### config.mk
export PLATFORM = ihp-sg13g2
export DESIGN_NAME = buf_uart_streamer_flat
export DESIGN_NICKNAME = d
export VERILOG_FILES = /design/src/rtl/buf_uart_streamer_pkg.sv /design/src/rtl/buf_uart_streamer_if.sv /design/src/rtl/buf_uart_streamer_addr_ctr.sv /design/src/rtl/buf_uart_streamer.sv /design/src/flat_wrapper.sv
export SDC_FILE = /design/constraint.sdc
export NUM_CORES = 1
export LEC_CHECK = 0
export ABC_AREA = 1
export BUFFER_PORTS_ARGS = -buffer_cell sg13g2_buf_2
export CAP_MARGIN = 15
export CORE_MARGIN = 35
export CORE_UTILIZATION = 59
export DETAILED_ROUTE_END_ITERATION = 6
export MAX_ROUTING_LAYER = Metal4
export PLACE_DENSITY_LB_ADDON = 0.2
export SLEW_MARGIN = 20
export SYNTH_ARGS = -nofsm -noshare
export SYNTH_HDL_FRONTEND = slang
export SYNTH_SLANG_ARGS = --single-unit
### constraint.sdc
create_clock -name CLK -period 5.55 [get_ports CLK]
set_clock_uncertainty 0.2 [all_clocks]
set_input_delay 0 -clock CLK [delete_from_list [all_inputs] [get_ports CLK]]
set_output_delay 0 -clock CLK [all_outputs]
set_load 0.01 [all_outputs]
### src/rtl/buf_uart_streamer_pkg.sv
// rtl/buf_uart_streamer_pkg.sv - shared state encoding and length clamp for the buffer-to-UART streamer
package buf_uart_streamer_pkg;

  typedef enum logic [2:0] {
    ST_IDLE       = 3'd0,
    ST_FETCH      = 3'd1,
    ST_LATCH      = 3'd2,
    ST_WAIT_START = 3'd3,
    ST_WAIT_DONE  = 3'd4,
    ST_FINISH     = 3'd5
  } stream_state_e;

  // Frames longer than the buffer are cut to the buffer depth so the address stays in range.
  function automatic logic [31:0] clamp_len(input logic [31:0] l, input logic [31:0] depth);
    return (l > depth) ? depth : l;
  endfunction

endpackage

### src/rtl/buf_uart_streamer_if.sv
// rtl/buf_uart_streamer_if.sv - buffer read port plus UART transmit handshake
interface buf_uart_streamer_if #(
  parameter int unsigned ADDR_W = 9,
  parameter int unsigned DATA_W = 8
);
  logic [ADDR_W-1:0] ram_addr;
  logic [DATA_W-1:0] ram_rdata;
  logic              uart_transmit;
  logic [DATA_W-1:0] uart_tx_byte;
  logic              uart_is_transmitting;

  modport master (
    output ram_addr, uart_transmit, uart_tx_byte,
    input  ram_rdata, uart_is_transmitting
  );

  modport slave (
    input  ram_addr, uart_transmit, uart_tx_byte,
    output ram_rdata, uart_is_transmitting
  );
endinterface

### src/rtl/buf_uart_streamer_addr_ctr.sv
// rtl/buf_uart_streamer_addr_ctr.sv - buffer address and sent-byte counter with terminal-count compare
module stream_addr_ctr #(
  parameter int unsigned ADDR_W = 9
) (
  input  logic              CLK,
  input  logic              rst_n,
  input  logic              load,
  input  logic              wrap,
  input  logic              step,
  input  logic              tally,
  input  logic [ADDR_W:0]   len_in,
  output logic [ADDR_W-1:0] addr,
  output logic [ADDR_W:0]   count,
  output logic              last
);
  localparam logic [ADDR_W-1:0] ADDR_ONE = {{(ADDR_W-1){1'b0}}, 1'b1};
  localparam logic [ADDR_W:0]   CNT_ONE  = {{ADDR_W{1'b0}}, 1'b1};

  logic [ADDR_W:0] len_q;

  always_ff @(posedge CLK or negedge rst_n) begin
    if (!rst_n) begin
      len_q <= '0;
      addr  <= '0;
      count <= '0;
    end else if (load) begin
      len_q <= len_in;
      addr  <= '0;
      count <= '0;
    end else if (wrap) begin
      addr  <= '0;
      count <= '0;
    end else if (step) begin
      addr  <= addr + ADDR_ONE;
      count <= count + CNT_ONE;
    end else if (tally) begin
      count <= count + CNT_ONE;
    end
  end

  // The byte in flight is the last of the pass; the address is never stepped past it.
  assign last = (count + CNT_ONE) == len_q;
endmodule

### src/rtl/buf_uart_streamer.sv
// rtl/buf_uart_streamer.sv - streams a frame of buffer bytes into the UART transmitter
module buf_uart_streamer
  import buf_uart_streamer_pkg::*;
#(
  parameter int unsigned ADDR_W = 9,
  parameter int unsigned DATA_W = 8,
  parameter int unsigned DEPTH  = 512
) (
  input  logic                CLK,
  input  logic                rst_n,
  input  logic                start,
  input  logic                stop,
  input  logic                loop,
  input  logic [ADDR_W:0]     len,
  buf_uart_streamer_if.master bus,
  output logic                busy,
  output logic                done,
  output logic [ADDR_W:0]     byte_count
);
  stream_state_e     state;
  logic              loop_q;
  logic              stop_seen;
  logic              transmit_q;
  logic [DATA_W-1:0] tx_byte_q;
  logic [ADDR_W-1:0] addr;
  logic [ADDR_W:0]   len_clamped;
  logic              last;
  logic              launch;
  logic              byte_end;
  logic              abort;
  logic              ctr_wrap;
  logic              ctr_step;
  logic              ctr_tally;

  assign len_clamped = (ADDR_W+1)'(clamp_len(32'(len), 32'(DEPTH)));
  assign launch      = (state == ST_IDLE) && start && !stop;
  assign byte_end    = (state == ST_WAIT_DONE) && !bus.uart_is_transmitting;
  assign abort       = stop_seen || stop;

  always_comb begin
    ctr_wrap  = 1'b0;
    ctr_step  = 1'b0;
    ctr_tally = 1'b0;
    if (byte_end) begin
      if (abort || (last && !loop_q)) ctr_tally = 1'b1;
      else if (last)                  ctr_wrap  = 1'b1;
      else                            ctr_step  = 1'b1;
    end
  end

  stream_addr_ctr #(.ADDR_W(ADDR_W)) u_ctr (
    .CLK    (CLK),
    .rst_n  (rst_n),
    .load   (launch),
    .wrap   (ctr_wrap),
    .step   (ctr_step),
    .tally  (ctr_tally),
    .len_in (len_clamped),
    .addr   (addr),
    .count  (byte_count),
    .last   (last)
  );

  always_ff @(posedge CLK or negedge rst_n) begin
    if (!rst_n) begin
      state      <= ST_IDLE;
      loop_q     <= 1'b0;
      stop_seen  <= 1'b0;
      transmit_q <= 1'b0;
      tx_byte_q  <= '0;
      busy       <= 1'b0;
      done       <= 1'b0;
    end else begin
      transmit_q <= 1'b0;
      done       <= 1'b0;
      stop_seen  <= (state == ST_IDLE) ? 1'b0 : abort;
      case (state)
        ST_IDLE: begin
          if (launch) begin
            loop_q <= loop;
            busy   <= 1'b1;
            if (len_clamped == '0) begin
              state <= ST_FINISH;
              done  <= 1'b1;
            end else begin
              state <= ST_FETCH;
            end
          end
        end
        ST_FETCH: state <= ST_LATCH;
        ST_LATCH: begin
          tx_byte_q  <= bus.ram_rdata;
          transmit_q <= 1'b1;
          state      <= ST_WAIT_START;
        end
        ST_WAIT_START: if (bus.uart_is_transmitting) state <= ST_WAIT_DONE;
        ST_WAIT_DONE: begin
          if (byte_end) begin
            if (abort) begin
              state <= ST_IDLE;
              busy  <= 1'b0;
            end else if (last && !loop_q) begin
              state <= ST_FINISH;
              done  <= 1'b1;
            end else begin
              state <= ST_FETCH;
            end
          end
        end
        ST_FINISH: begin
          state <= ST_IDLE;
          busy  <= 1'b0;
        end
        default: begin
          state <= ST_IDLE;
          busy  <= 1'b0;
        end
      endcase
    end
  end

  assign bus.ram_addr      = addr;
  assign bus.uart_transmit = transmit_q;
  assign bus.uart_tx_byte  = tx_byte_q;
endmodule
### src/flat_wrapper.sv
// flat-port wrapper written by rule: the top's interface ports become plain ports
module buf_uart_streamer_flat import buf_uart_streamer_pkg::*;
#(
  parameter int unsigned ADDR_W = 9,
  parameter int unsigned DATA_W = 8,
  parameter int unsigned DEPTH  = 512
)
  (CLK, rst_n, start, stop, loop, len, busy, done, byte_count, bus_ram_addr, bus_uart_transmit, bus_uart_tx_byte, bus_ram_rdata, bus_uart_is_transmitting);
  buf_uart_streamer_if #(.ADDR_W(ADDR_W), .DATA_W(DATA_W)) bus_i ();
  input  logic CLK;
  input  logic rst_n;
  input  logic start;
  input  logic stop;
  input  logic loop;
  input  logic [ADDR_W:0] len;
  output logic busy;
  output logic done;
  output logic [ADDR_W:0] byte_count;
  output wire logic [$bits(bus_i.ram_addr)-1:0] bus_ram_addr;
  output wire logic [$bits(bus_i.uart_transmit)-1:0] bus_uart_transmit;
  output wire logic [$bits(bus_i.uart_tx_byte)-1:0] bus_uart_tx_byte;
  input wire logic [$bits(bus_i.ram_rdata)-1:0] bus_ram_rdata;
  input wire logic [$bits(bus_i.uart_is_transmitting)-1:0] bus_uart_is_transmitting;
  assign bus_ram_addr = bus_i.ram_addr;
  assign bus_uart_transmit = bus_i.uart_transmit;
  assign bus_uart_tx_byte = bus_i.uart_tx_byte;
  assign bus_i.ram_rdata = bus_ram_rdata;
  assign bus_i.uart_is_transmitting = bus_uart_is_transmitting;
  buf_uart_streamer #(.ADDR_W(ADDR_W), .DATA_W(DATA_W), .DEPTH(DEPTH)) u_core (.CLK(CLK), .rst_n(rst_n), .start(start), .stop(stop), .loop(loop), .len(len), .bus(bus_i), .busy(busy), .done(done), .byte_count(byte_count));
endmodule
==> impl_results.md, run 1 <==
- Mapped Nets: about 310
- Fill count: approximately 260
- Clock root cell: buf_4
- R2r setup slk: approximately 3.3 ns
- Clock tree from TritonCTS: done
- Final setup fails: 0
- Int Power: around 0.80 mW
- GR Util Metal4: 0%
- Num rows: 21
- Syn Area/Cell: approximately 15 sq um
- Die height: 155 um
- GRT Total Usage: 7.53%
- CP Data Required Time: around 5.5 ns
- Tapcells: 0
- Core area: about 0.0067 sq mm
- Grt Metal2 use: around 14%
- Synthesized instance count: 283
- Worst-margin pin slew: 0.377 ns
- Switching Share: 26.9%
- Worst-path maximum fanout: 8
- DR WL/cell: about 25 um
- Busiest layer in global routing: Metal2
- RSZ-0062 raised after global routing: false
- Placer Congestion: around 0.6
- Clk network pwr share: approximately an eighth
- Pwr Density: 201 mW/mm^2
- Nets: ~410
- First-pass GRT wire length: 14,800 um
- Area Overhead vs Synth: 28.5%
- Seq/Total Area, Yosys: 51.7%
- CTS Buf Count: 9
- Slew HR: 85.0%
- Post-synth cell types: 25
- CTS sink count: 45
- Post-CTS Resized: 0
- Die width: roughly 160 um
- Period Utilization, post-route: about two fifths
- Hold Path Class: in2async
- Fin Setup TNS: 0 ns
- Seq pwr share: 58.3%
- Die area: about 0.024 sq mm
- P_sw: 0.295 mW
- LEAKAGE: ~120 nW
- Hold Violations, Final: 0
- Max_cap viols: 0
- Initial Utilization: a little over three fifths
- Yosys warns: 1
- Critical path startpoint category: flop
- WL final: 9840 um
- Synth Register Bits: 45
- Final Max Tran Viols: 0
- DRC: 0
- Fmax: around 450 MHz
- Share of layout cells above drive strength 1: between 10% and 20%
- Comb power frac: about 30%
- DPL Wire Length: around 7000 um
- Initial antenna violation count: 0
- Port Buffers: 53
- Reg clk slew, reported paths: about 0.050 ns
- I/O Pins: 54
- DP Cell Count: ~340
- Vias in the first global route: 2,220
- Min Tclk post-route: around 2.2 ns
- Antenna-violating nets left: 0
- WS Path Type: reg2reg
- Max VDD drop: 0.00126 V
- Total gr overflow: 0
- Setup bufs post-CTS: 0
- Number of diodes: 0
- Outcome: finished clean
- CTS max path bufs: 2
- Hold buffers post-CTS: 33
- Metal3 GRT Util: under 10%
- Starting DRT DRC Count: approximately 210
- CTS HTree Levels: 3
- DR vias: about 2,200
- Syn Std Cell Area: between 0.004 and 0.005 sq mm
- Pin count of the biggest net entering global routing: 9
- Clk Latency, worst-skew pair: about 0.22 ns
- Via density: 5.71
- Drt first pass iters: 4
- WP data arrival: 2.14 ns
- Crit end category: flop
- Non-filler instance count after layout: around 390
- Max-fanout violation count: 0
==> power groups by stage <==
stage	Combinational [mW]	Clock, mW	Sequential, mW
2_1_floorplan	0.178	0	0.645
3_5_place_dp	0.293	0	0.642
3_3_place_gp	0.288	0	0.639
5_1_grt	0.361	0.144	0.648
6_report	0.327	0.131	0.641
4_1_cts	0.319	0.135	0.637
==> path summary, 6_finish.rpt <==
check	startpoint	end	depth (start not counted)
max	u_core.u_ctr.count[0]	u_core.u_ctr.addr[4]	13
min	rst_n	u_core.bus.uart_tx_byte[3]	2
min in group CLK	u_core.bus.uart_tx_byte[7]	u_core.bus.uart_tx_byte[7]	1
max in group asynchronous	rst_n	u_core.u_ctr.count[8]	5
max reg2reg	u_core.u_ctr.count[0]	u_core.u_ctr.addr[4]	13
min reg2reg	u_core.bus.uart_tx_byte[7]	u_core.bus.uart_tx_byte[7]	1
==> routing by layer <==
metal	wire [um]	up-vias
Metal5	0	-
Metal4	240	0
Metal3	4080	53
Metal2	5520	1003
Metal1	-	1161
==> cell families after synthesis <==
family / share of synthesized area [%]
flops: 51.7
buf+inv: 5.23
simple gates: 29.8
compound gates: 5.53
xor+xnor: 4.42
mux: 3.40
==> cells in the final DEF, fill, tap and decap left out, types with 12 or more instances in the layout <==
| master | synthesis | routed |
|---|---|---|
| buf_1 | 4 | 12 |
| buf_2 | 1 | 53 |
| dfrbpq_1 | 45 | 45 |
| dlygate4sd3_1 | 0 | 33 |
| inv_1 | 34 | 37 |
| nand2_1 | 74 | 74 |
| nand3_1 | 28 | 28 |
| nor2_1 | 19 | 19 |
| o21ai_1 | 16 | 16 |
==> worst max-delay path, stage by stage (launching register included) <==
cell and delay [ns]:
dfrbpq_1 0.28, nand2_2 0.10, nor3_2 0.12, nand3_1 0.16
nor2_2 0.08, nand3_1 0.16, xnor2_1 0.15, xnor2_1 0.18
nand3_1 0.22, nand2_2 0.14, nand2_2 0.08, buf_1 0.14
nor2_1 0.08, a21oi_1 0.04
==> final cells by class <==
| class | count | area [sq um] | share of cell area [%] |
|---|---|---|---|
| clock buffers | 9 | 131 | 2.38 |
| clock inverters | 3 | 16.3 | 0.298 |
| inverters | 34 | 185 | 3.38 |
| multi-input cells | 199 | 1840 | 33.6 |
| flip-flops and latches | 45 | 2200 | 40.2 |
| repair buffers | 98 | 1110 | 20.2 |
==> synthesized netlist by cell type (all sizes together) <==
master	n	area [sq um]
nand3b	3	38.1
xnor2	8	116
mux2	8	145
buf	5	38.1
nand3	28	254
xor2	5	72.6
nor3	4	43.5
nor2	20	149
a21oi	8	78.0
a21o	1	12.7
nor4	2	21.8
inv	34	185
nor2b	5	49.0
and2	1	9.07
nand2b	3	27.2
dfrbpq	45	2200
nand4	9	98.0
o21ai	16	145
nand2	78	581
==> registers in the layout, summed over array words and instances (netlist names) <==
name and flops:
u_core.u_ctr.addr 9, u_core.bus.uart_transmit 1, u_core.state 3, u_core.stop_seen 1, u_core.loop_q 1, u_core.done 1
u_core.busy 1, u_core.u_ctr.count 10, u_core.bus.uart_tx_byte 8, u_core.u_ctr.len_q 10
==> metrics by stage <==
step	total power, mW	setup WS [ns]	instance area [sq um]	utilization [%]	hold slack, ns
6_report	1.10	3.31	5480	81.3	0.122
5_1_grt	1.15	3.09	5480	81.3	0.115
4_1_cts	1.09	3.35	5480	81.3	0.109
3_5_place_dp	0.935	3.37	4800	71.1	-0.0223
3_3_place_gp	0.927	3.52	4800	71.1	-0.0288
2_1_floorplan	0.823	3.67	4270	-	-0.103
No activity file was read; power rests on OpenSTA's default activity.
==> run 2, diff against run 1 <==
Settings changed: CORE_UTILIZATION 59 to 50.
Clock period 5.55 ns to 1.9 ns, I/O delays scaled along.
==> impl_results.md, run 2 (synthesis results as in run 1) <==
- Outcome: finished with violations
- Failing checks: negative setup slack
- Stages on worst setup path: 12 (-1)
- WL final: 9470 um (-3.8%)
- Clock tree from TritonCTS: done
- Int Power: 2.40 mW (+200%)
- Area after DPL: 0.00488 sq mm (+1.7%)
- Share of layout cells above drive strength 1: 21.4% (+3.4 points)
- Via density: 5.54 (-3.0%)
- DRC: 0 (unchanged)
- Die area: 0.0264 sq mm (+9.7%)
- Cell Chain, Critical Path: nand2_2, nor3_2, nand3_1, nor2_2, nand3_1, xnor2_1, xnor2_1, nand3_1, nand2_2, buf_2, nand2_1, a21oi_1
- CTS sink count: 45 (unchanged)
- Register-to-Register Path Depth: 12 (-1)
- Number of diodes: 0 (unchanged)
- WS Path Type: reg2reg
- Placer Congestion: 0.626 (+3.7%)
- Area Overhead vs Synth: 31.0%
- Max stage delay on crit path: 0.20 ns (-0.08 ns)
- Total gr overflow: 0 (unchanged)
- DR WL/cell: 23.6 um (-6.9%)
- WP data arrival: 1.88 ns (-0.26 ns)
- Initial antenna violation count: 0 (unchanged)
- Clk network pwr share: 11.8% (-0.2 points)
- R2r endpoint: u_core.u_ctr.addr[0]
- Max-fanout violation count: 0 (unchanged)
- Min Tclk post-route: 1.99 ns (-0.248 ns)
- Fmax: 502 MHz (+12%)
- Core area: 0.00801 sq mm (+19%)
- Seq pwr share: 56.9% (-1.4 points)
- Crit end category: flop
- Comb power frac: 31.3% (+1.5 points)
- Pin count of the biggest net entering global routing: 9 (unchanged)
- Post-route cell area: 0.00559 sq mm (+2.0%)
- Antenna-violating nets left: 0 (unchanged)
- RSZ-0062 raised after global routing: true
- Most frequent cells in the layout: 72 x nand2_1, 58 x buf_2, 43 x dfrbpq_1
- Final setup fails: 14 (+14)
- DPL Wire Length: 7080 um (+1.6%)
- Starting DRT DRC Count: 94 (-55%)
- Hold Violations, Final: 0 (unchanged)
- GRT Total Usage: 6.52% (-1.0 points)
- Buf/Inv on CP: 1 (unchanged)
- Hold Path Class: reg2reg
- Switching Share: 26.0% (-0.89 points)
- Largest regs: u_core.u_ctr.count: 10 flops, u_core.u_ctr.len_q: 10 flops, u_core.u_ctr.addr: 9 flops
- Fin Setup TNS: -0.611 ns (-0.611 ns)
- R2r startpoint: u_core.u_ctr.count[0]
- CP top delay family: simple AND/OR/NAND/NOR gates
- Clk Latency, worst-skew pair: 0.23 ns (about the same)
- Clock root cell: buf_4
- Die height: 162 um (+4.7%)
- DR vias: 2,222 (+0.23%)
- Reg clk slew, reported paths: 0.04 ns (about the same)
- Non-filler instance count after layout: 401 (+3.4%)
- Slowest-stage cell, CP: dfrbpq_2
- Final Max Tran Viols: 0 (unchanged)
- Initial Utilization: 53.3% (-10 points)
- Max VDD drop: 0.00616 V (+390%)
- Drt first pass iters: 4 (unchanged)
- Tapcells: 0 (unchanged)
- Worst-margin pin slew: 0.300 ns (-0.0769 ns)
- Nets: 424 (+3.2%)
- Die width: 162 um (+4.7%)
- Most common cell after layout, fill and taps aside: nand2_1
- Slew HR: 88.0% (+3.1 points)
- LEAKAGE: 185 nW (+54%)
- Critical path startpoint category: flop
- I/O Pins: 54 (unchanged)
- Vias in the first global route: 2,178 (-1.9%)
- R2r setup slk: -0.09 ns (-3.40 ns)
- CTS HTree Levels: 3 (unchanged)
- Tot Pwr: 3.24 mW (+190%)
- Max_cap viols: 0 (unchanged)
- Pwr Density: 579 mW/mm^2 (+190%)
- Period Utilization, post-route: 105% (+64 points)
- Crit path to: u_core.u_ctr.addr[0]
- Worst-path maximum fanout: 7 (-1)
- DP Cell Count: 354 (+3.2%)
- Cell repeated most along the worst path: nand3_1
- Num rows: 23 (+9.5%)
- Setup WS post-layout: -0.0910 ns (-3.40 ns)
- Worst setup path start: u_core.u_ctr.count[0]
- Port Buffers: 53 (unchanged)
- First-pass GRT wire length: 13,900 um (-5.7%)
- P_sw: 0.842 mW (+180%)
- CTS Buf Count: 9 (unchanged)
- CP Data Required Time: 1.79 ns (-3.66 ns)
- CTS max path bufs: 2 (unchanged)
==> run 2: changes by cell type in the layout (fill, tap and decap cells not counted), sizes merged <==
cell and change:
dlygate4sd3 -7, buf +20
==> run 2: how the worst min path moves through the flow <==
stage | from | end | depth (start not counted)
CTS | len[2] | u_core.u_ctr.len_q[2] | 4
finish | u_core.u_ctr.count[9] | u_core.u_ctr.count[9] | 2
global route | len[2] | u_core.u_ctr.len_q[2] | 4
global placement | len[5] | u_core.u_ctr.len_q[5] | 3
floorplan | rst_n | u_core.bus.uart_transmit | 0
detailed placement | len[2] | u_core.u_ctr.len_q[2] | 3
==> run 2: metal layers <==
metal / track usage, % / wire, um
Metal3: 7.44 / 4030
Metal2: 11.9 / 5240
Metal5: - / 0
Metal4: 0 / 208
==> run 2: worst register-to-register path, stage delays in order (launching register included) <==
cell      delay (ns)
dfrbpq_2        0.20
nand2_2         0.09
nor3_2          0.13
nand3_1         0.12
nor2_2          0.08
nand3_1         0.16
xnor2_1         0.19
xnor2_1         0.15
nand3_1         0.17
nand2_2         0.07
buf_2           0.12
nand2_1         0.07
a21oi_1         0.11
==> run 2: final cells by class <==
type | instances | area (sq um)
Inverter | 34 | 189
Sequential cell | 45 | 2210
Multi-Input combinational cell | 199 | 1850
Fill cell | 405 | 2420
Timing Repair Buffer | 111 | 1190
Clock inverter | 3 | 16.3
Clock buffer | 9 | 131
==> run 2: power groups by stage <==
stage               clock network (mW)  registers [mW]  logic [mW]
CTS                              0.395            1.83       0.950
global placement                     0            1.84       0.885
global route                     0.425            1.87        1.13
floorplan                            0            1.88       0.519
detailed placement                   0            1.85       0.896
finish                           0.383            1.84        1.01
==> run 2: per-stage QoR <==
stage	hold slack (ns)	setup WS, ns	util (%)
2_1_floorplan	-0.103	0.0206	-
3_3_place_gp	-0.0269	0.0459	60.9
3_5_place_dp	-0.0233	0.00132	60.9
4_1_cts	0.101	0.00536	68.0
5_1_grt	0.101	-0.207	69.8
6_report	0.112	-0.0910	69.8
==> run 2: what timing repair did <==
item,in CTS,in global routing
hold buffers,26,0
setup buffers,0,10
cloned,0,0
endpoints found under the hold margin,30,0
setup endpoints to repair,2,23
pin swaps,1,8
resized for setup,0,16
==> run 3, diff against run 2 <==
Settings changed: CORE_ASPECT_RATIO set to 1.5, RECOVER_POWER set to 50.
==> impl_results.md, run 3 (synthesis results as in run 1) <==
- Outcome: finished clean
- CP top delay family: simple AND/OR/NAND/NOR gates
- Vias in the first global route: 2,218 (+1.8%)
- Worst hold path cell count: 6 (+4)
- Register-to-Register Path Depth: 12 (unchanged)
- R2r setup slk: 0.04 ns (+0.14 ns)
- Final setup fails: 0 (-14)
- Fin Setup TNS: 0 ns (+0.611 ns)
- I/O Pins: 54 (unchanged)
- Die height: 183 um (+13%)
- Num rows: 29 (+26%)
- Reg clk slew, reported paths: 0.05 ns (about the same)
- Tapcells: 0 (unchanged)
- Tot Pwr: 3.21 mW (-0.97%)
- Top Layer Used: Metal4
- Max_cap viols: 0 (unchanged)
- CTS max path bufs: 2 (unchanged)
- Nets: 434 (+2.4%)
- DR vias: 2,239 (+0.77%)
- WP data arrival: 1.77 ns (-0.11 ns)
- Final Max Tran Viols: 0 (unchanged)
- WS Path Type: reg2reg
- Antenna-violating nets left: 0 (unchanged)
- Most frequent cells in the layout: 69 x nand2_1, 53 x buf_1, 42 x dfrbpq_1
- RSZ-0062 raised after global routing: true
- Slew HR: 90.1% (+2.0 points)
- Most common cell after layout, fill and taps aside: nand2_1
- Clock tree from TritonCTS: done
- Clock root cell: buf_4
- Min Tclk post-route: 1.86 ns (-0.136 ns)
- Core area: 0.00826 sq mm (+3.1%)
- Area Overhead vs Synth: 33.6%
- Fin Hold WS: 0.0512 ns (-0.0613 ns)
- Clk Latency, worst-skew pair: 0.23 ns (about the same)
- Buf/Inv on CP: 1 (unchanged)
- WL Metal4: 195 um (-6.3%)
- DRC: 0 (unchanged)
- Fmax: 539 MHz (+7.3%)
- CTS sink count: 45 (unchanged)
- Period Utilization, post-route: 97.6% (-7.1 points)
- Drt first pass iters: 4 (unchanged)
- LEAKAGE: 196 nW (+6.1%)
- CTS HTree Levels: 3 (unchanged)
- Total gr overflow: 0 (unchanged)
- WL final: 9210 um (-2.8%)
- Worst-margin pin slew: 0.249 ns (-0.0507 ns)
- Via density: 5.45 (-1.7%)
- Worst-path maximum fanout: 7 (unchanged)
- Setup WS post-layout: 0.0447 ns (+0.136 ns)
- R2r startpoint: u_core.u_ctr.count[1]
- DR WL/cell: 22.4 um (-5.2%)
- Post-route cell area: 0.00570 sq mm (+2.0%)
- Max-fanout violation count: 0 (unchanged)
- Cell Chain, Critical Path: nand2_2, nor3_2, nand3_1, nor2_2, nand3_1, xnor2_1, xnor2_1, nand3_1, nand2_2, buf_2, nand3_1, nand2_1
- Starting DRT DRC Count: 65 (-31%)
- WL Metal2: 4860 um (-7.1%)
- Port Buffers: 53 (unchanged)
- DP Cell Count: 355 (+0.28%)
- Die width: 145 um (-10%)
- Area after DPL: 0.00489 sq mm (+0.19%)
- WL Metal3: 4150 um (+2.9%)
- Hold Path Class: in2reg
- GRT Total Usage: 6.48% (-0.041 points)
- Critical path startpoint category: flop
- First-pass GRT wire length: 14,200 um (+1.7%)
- Fill count: 412 (+1.7%)
- Non-filler instance count after layout: 411 (+2.5%)
- Share of layout cells above drive strength 1: 15.8% (-5.6 points)
- Number of diodes: 0 (unchanged)
- Placer Congestion: 0.655 (+4.6%)
- Pin count of the biggest net entering global routing: 9 (unchanged)
- Max VDD drop: 0.00656 V (+6.4%)
- CTS Buf Count: 9 (unchanged)
- Largest regs: u_core.u_ctr.count: 10 flops, u_core.u_ctr.len_q: 10 flops, u_core.u_ctr.addr: 9 flops
- WHS Endpoint: u_core.done
- Final Core Density: 69.0% (-0.76 points)
- CP Data Required Time: 1.81 ns (+0.02 ns)
- R2r endpoint: u_core.u_ctr.addr[6]
- DP Worst Slack: -0.0206 ns (-0.0219 ns)
- Hold path start: start
- Initial Utilization: 51.7% (-1.6 points)
- Die area: 0.0266 sq mm (+1.0%)
- DPL Wire Length: 7050 um (-0.53%)
- Cell repeated most along the worst path: nand3_1
- Pwr Density: 563 mW/mm^2 (-2.9%)
- Hold Violations, Final: 0 (unchanged)
- Max stage delay on crit path: 0.21 ns (about the same)
- Crit end category: flop
- Initial antenna violation count: 0 (unchanged)
- Slowest-stage cell, CP: dfrbpq_2
[run 3: how the worst max path moves through the flow]
stage                     cells after the start  slack (ns)                    to                   from
final                                        12        0.04  u_core.u_ctr.addr[6]  u_core.u_ctr.count[1]
after global routing                         15       -0.09  u_core.u_ctr.addr[3]  u_core.u_ctr.count[1]
after CTS                                    17        0.01  u_core.u_ctr.addr[2]  u_core.u_ctr.count[0]
after detailed placement                     16       -0.02  u_core.u_ctr.addr[6]  u_core.u_ctr.count[1]
after global placement                       16        0.01  u_core.u_ctr.addr[0]  u_core.u_ctr.count[1]
after floorplan                              12        0.02  u_core.u_ctr.addr[2]  u_core.u_ctr.count[0]
[run 3: timing repair]
item,in CTS,in global routing
setup buffers,1,12
pin swaps,1,9
resized for setup,2,19
endpoints found under the hold margin,40,0
endpoints found under the setup margin,8,30
hold buffers,32,0
[run 3: area by class of cell]
class / count / area (sq um) / share of cell area [%]
sequential: 45 / 2210 / 38.8
clock buffer: 9 / 131 / 2.29
timing repair buffer: 121 / 1280 / 22.5
clock inverter: 3 / 16.3 / 0.286
inverter: 34 / 191 / 3.34
multi-input combinational: 199 / 1870 / 32.8
[run 3: tightest hold or removal path, cell delays in order]
cell and delay [ns]:
buf_2 0.06, nor2b_1 0.08, nand2_1 0.09, nor2_2 0.11
inv_1 0.06, o21ai_1 0.05
[run 3: layer usage]
metal   GRT usage (%)  up-vias
Metal1              -     1214
Metal3           7.55       36
Metal2           11.6      989
Metal5              -        -
Metal4              0        0
[run 3: where the power goes]
| part | switching [mW] | internal (mW) | total [mW] |
|---|---|---|---|
| Sequential | 0.115 | 1.73 | 1.84 |
| Clock | 0.206 | 0.179 | 0.385 |
| Combinational | 0.498 | 0.483 | 0.981 |
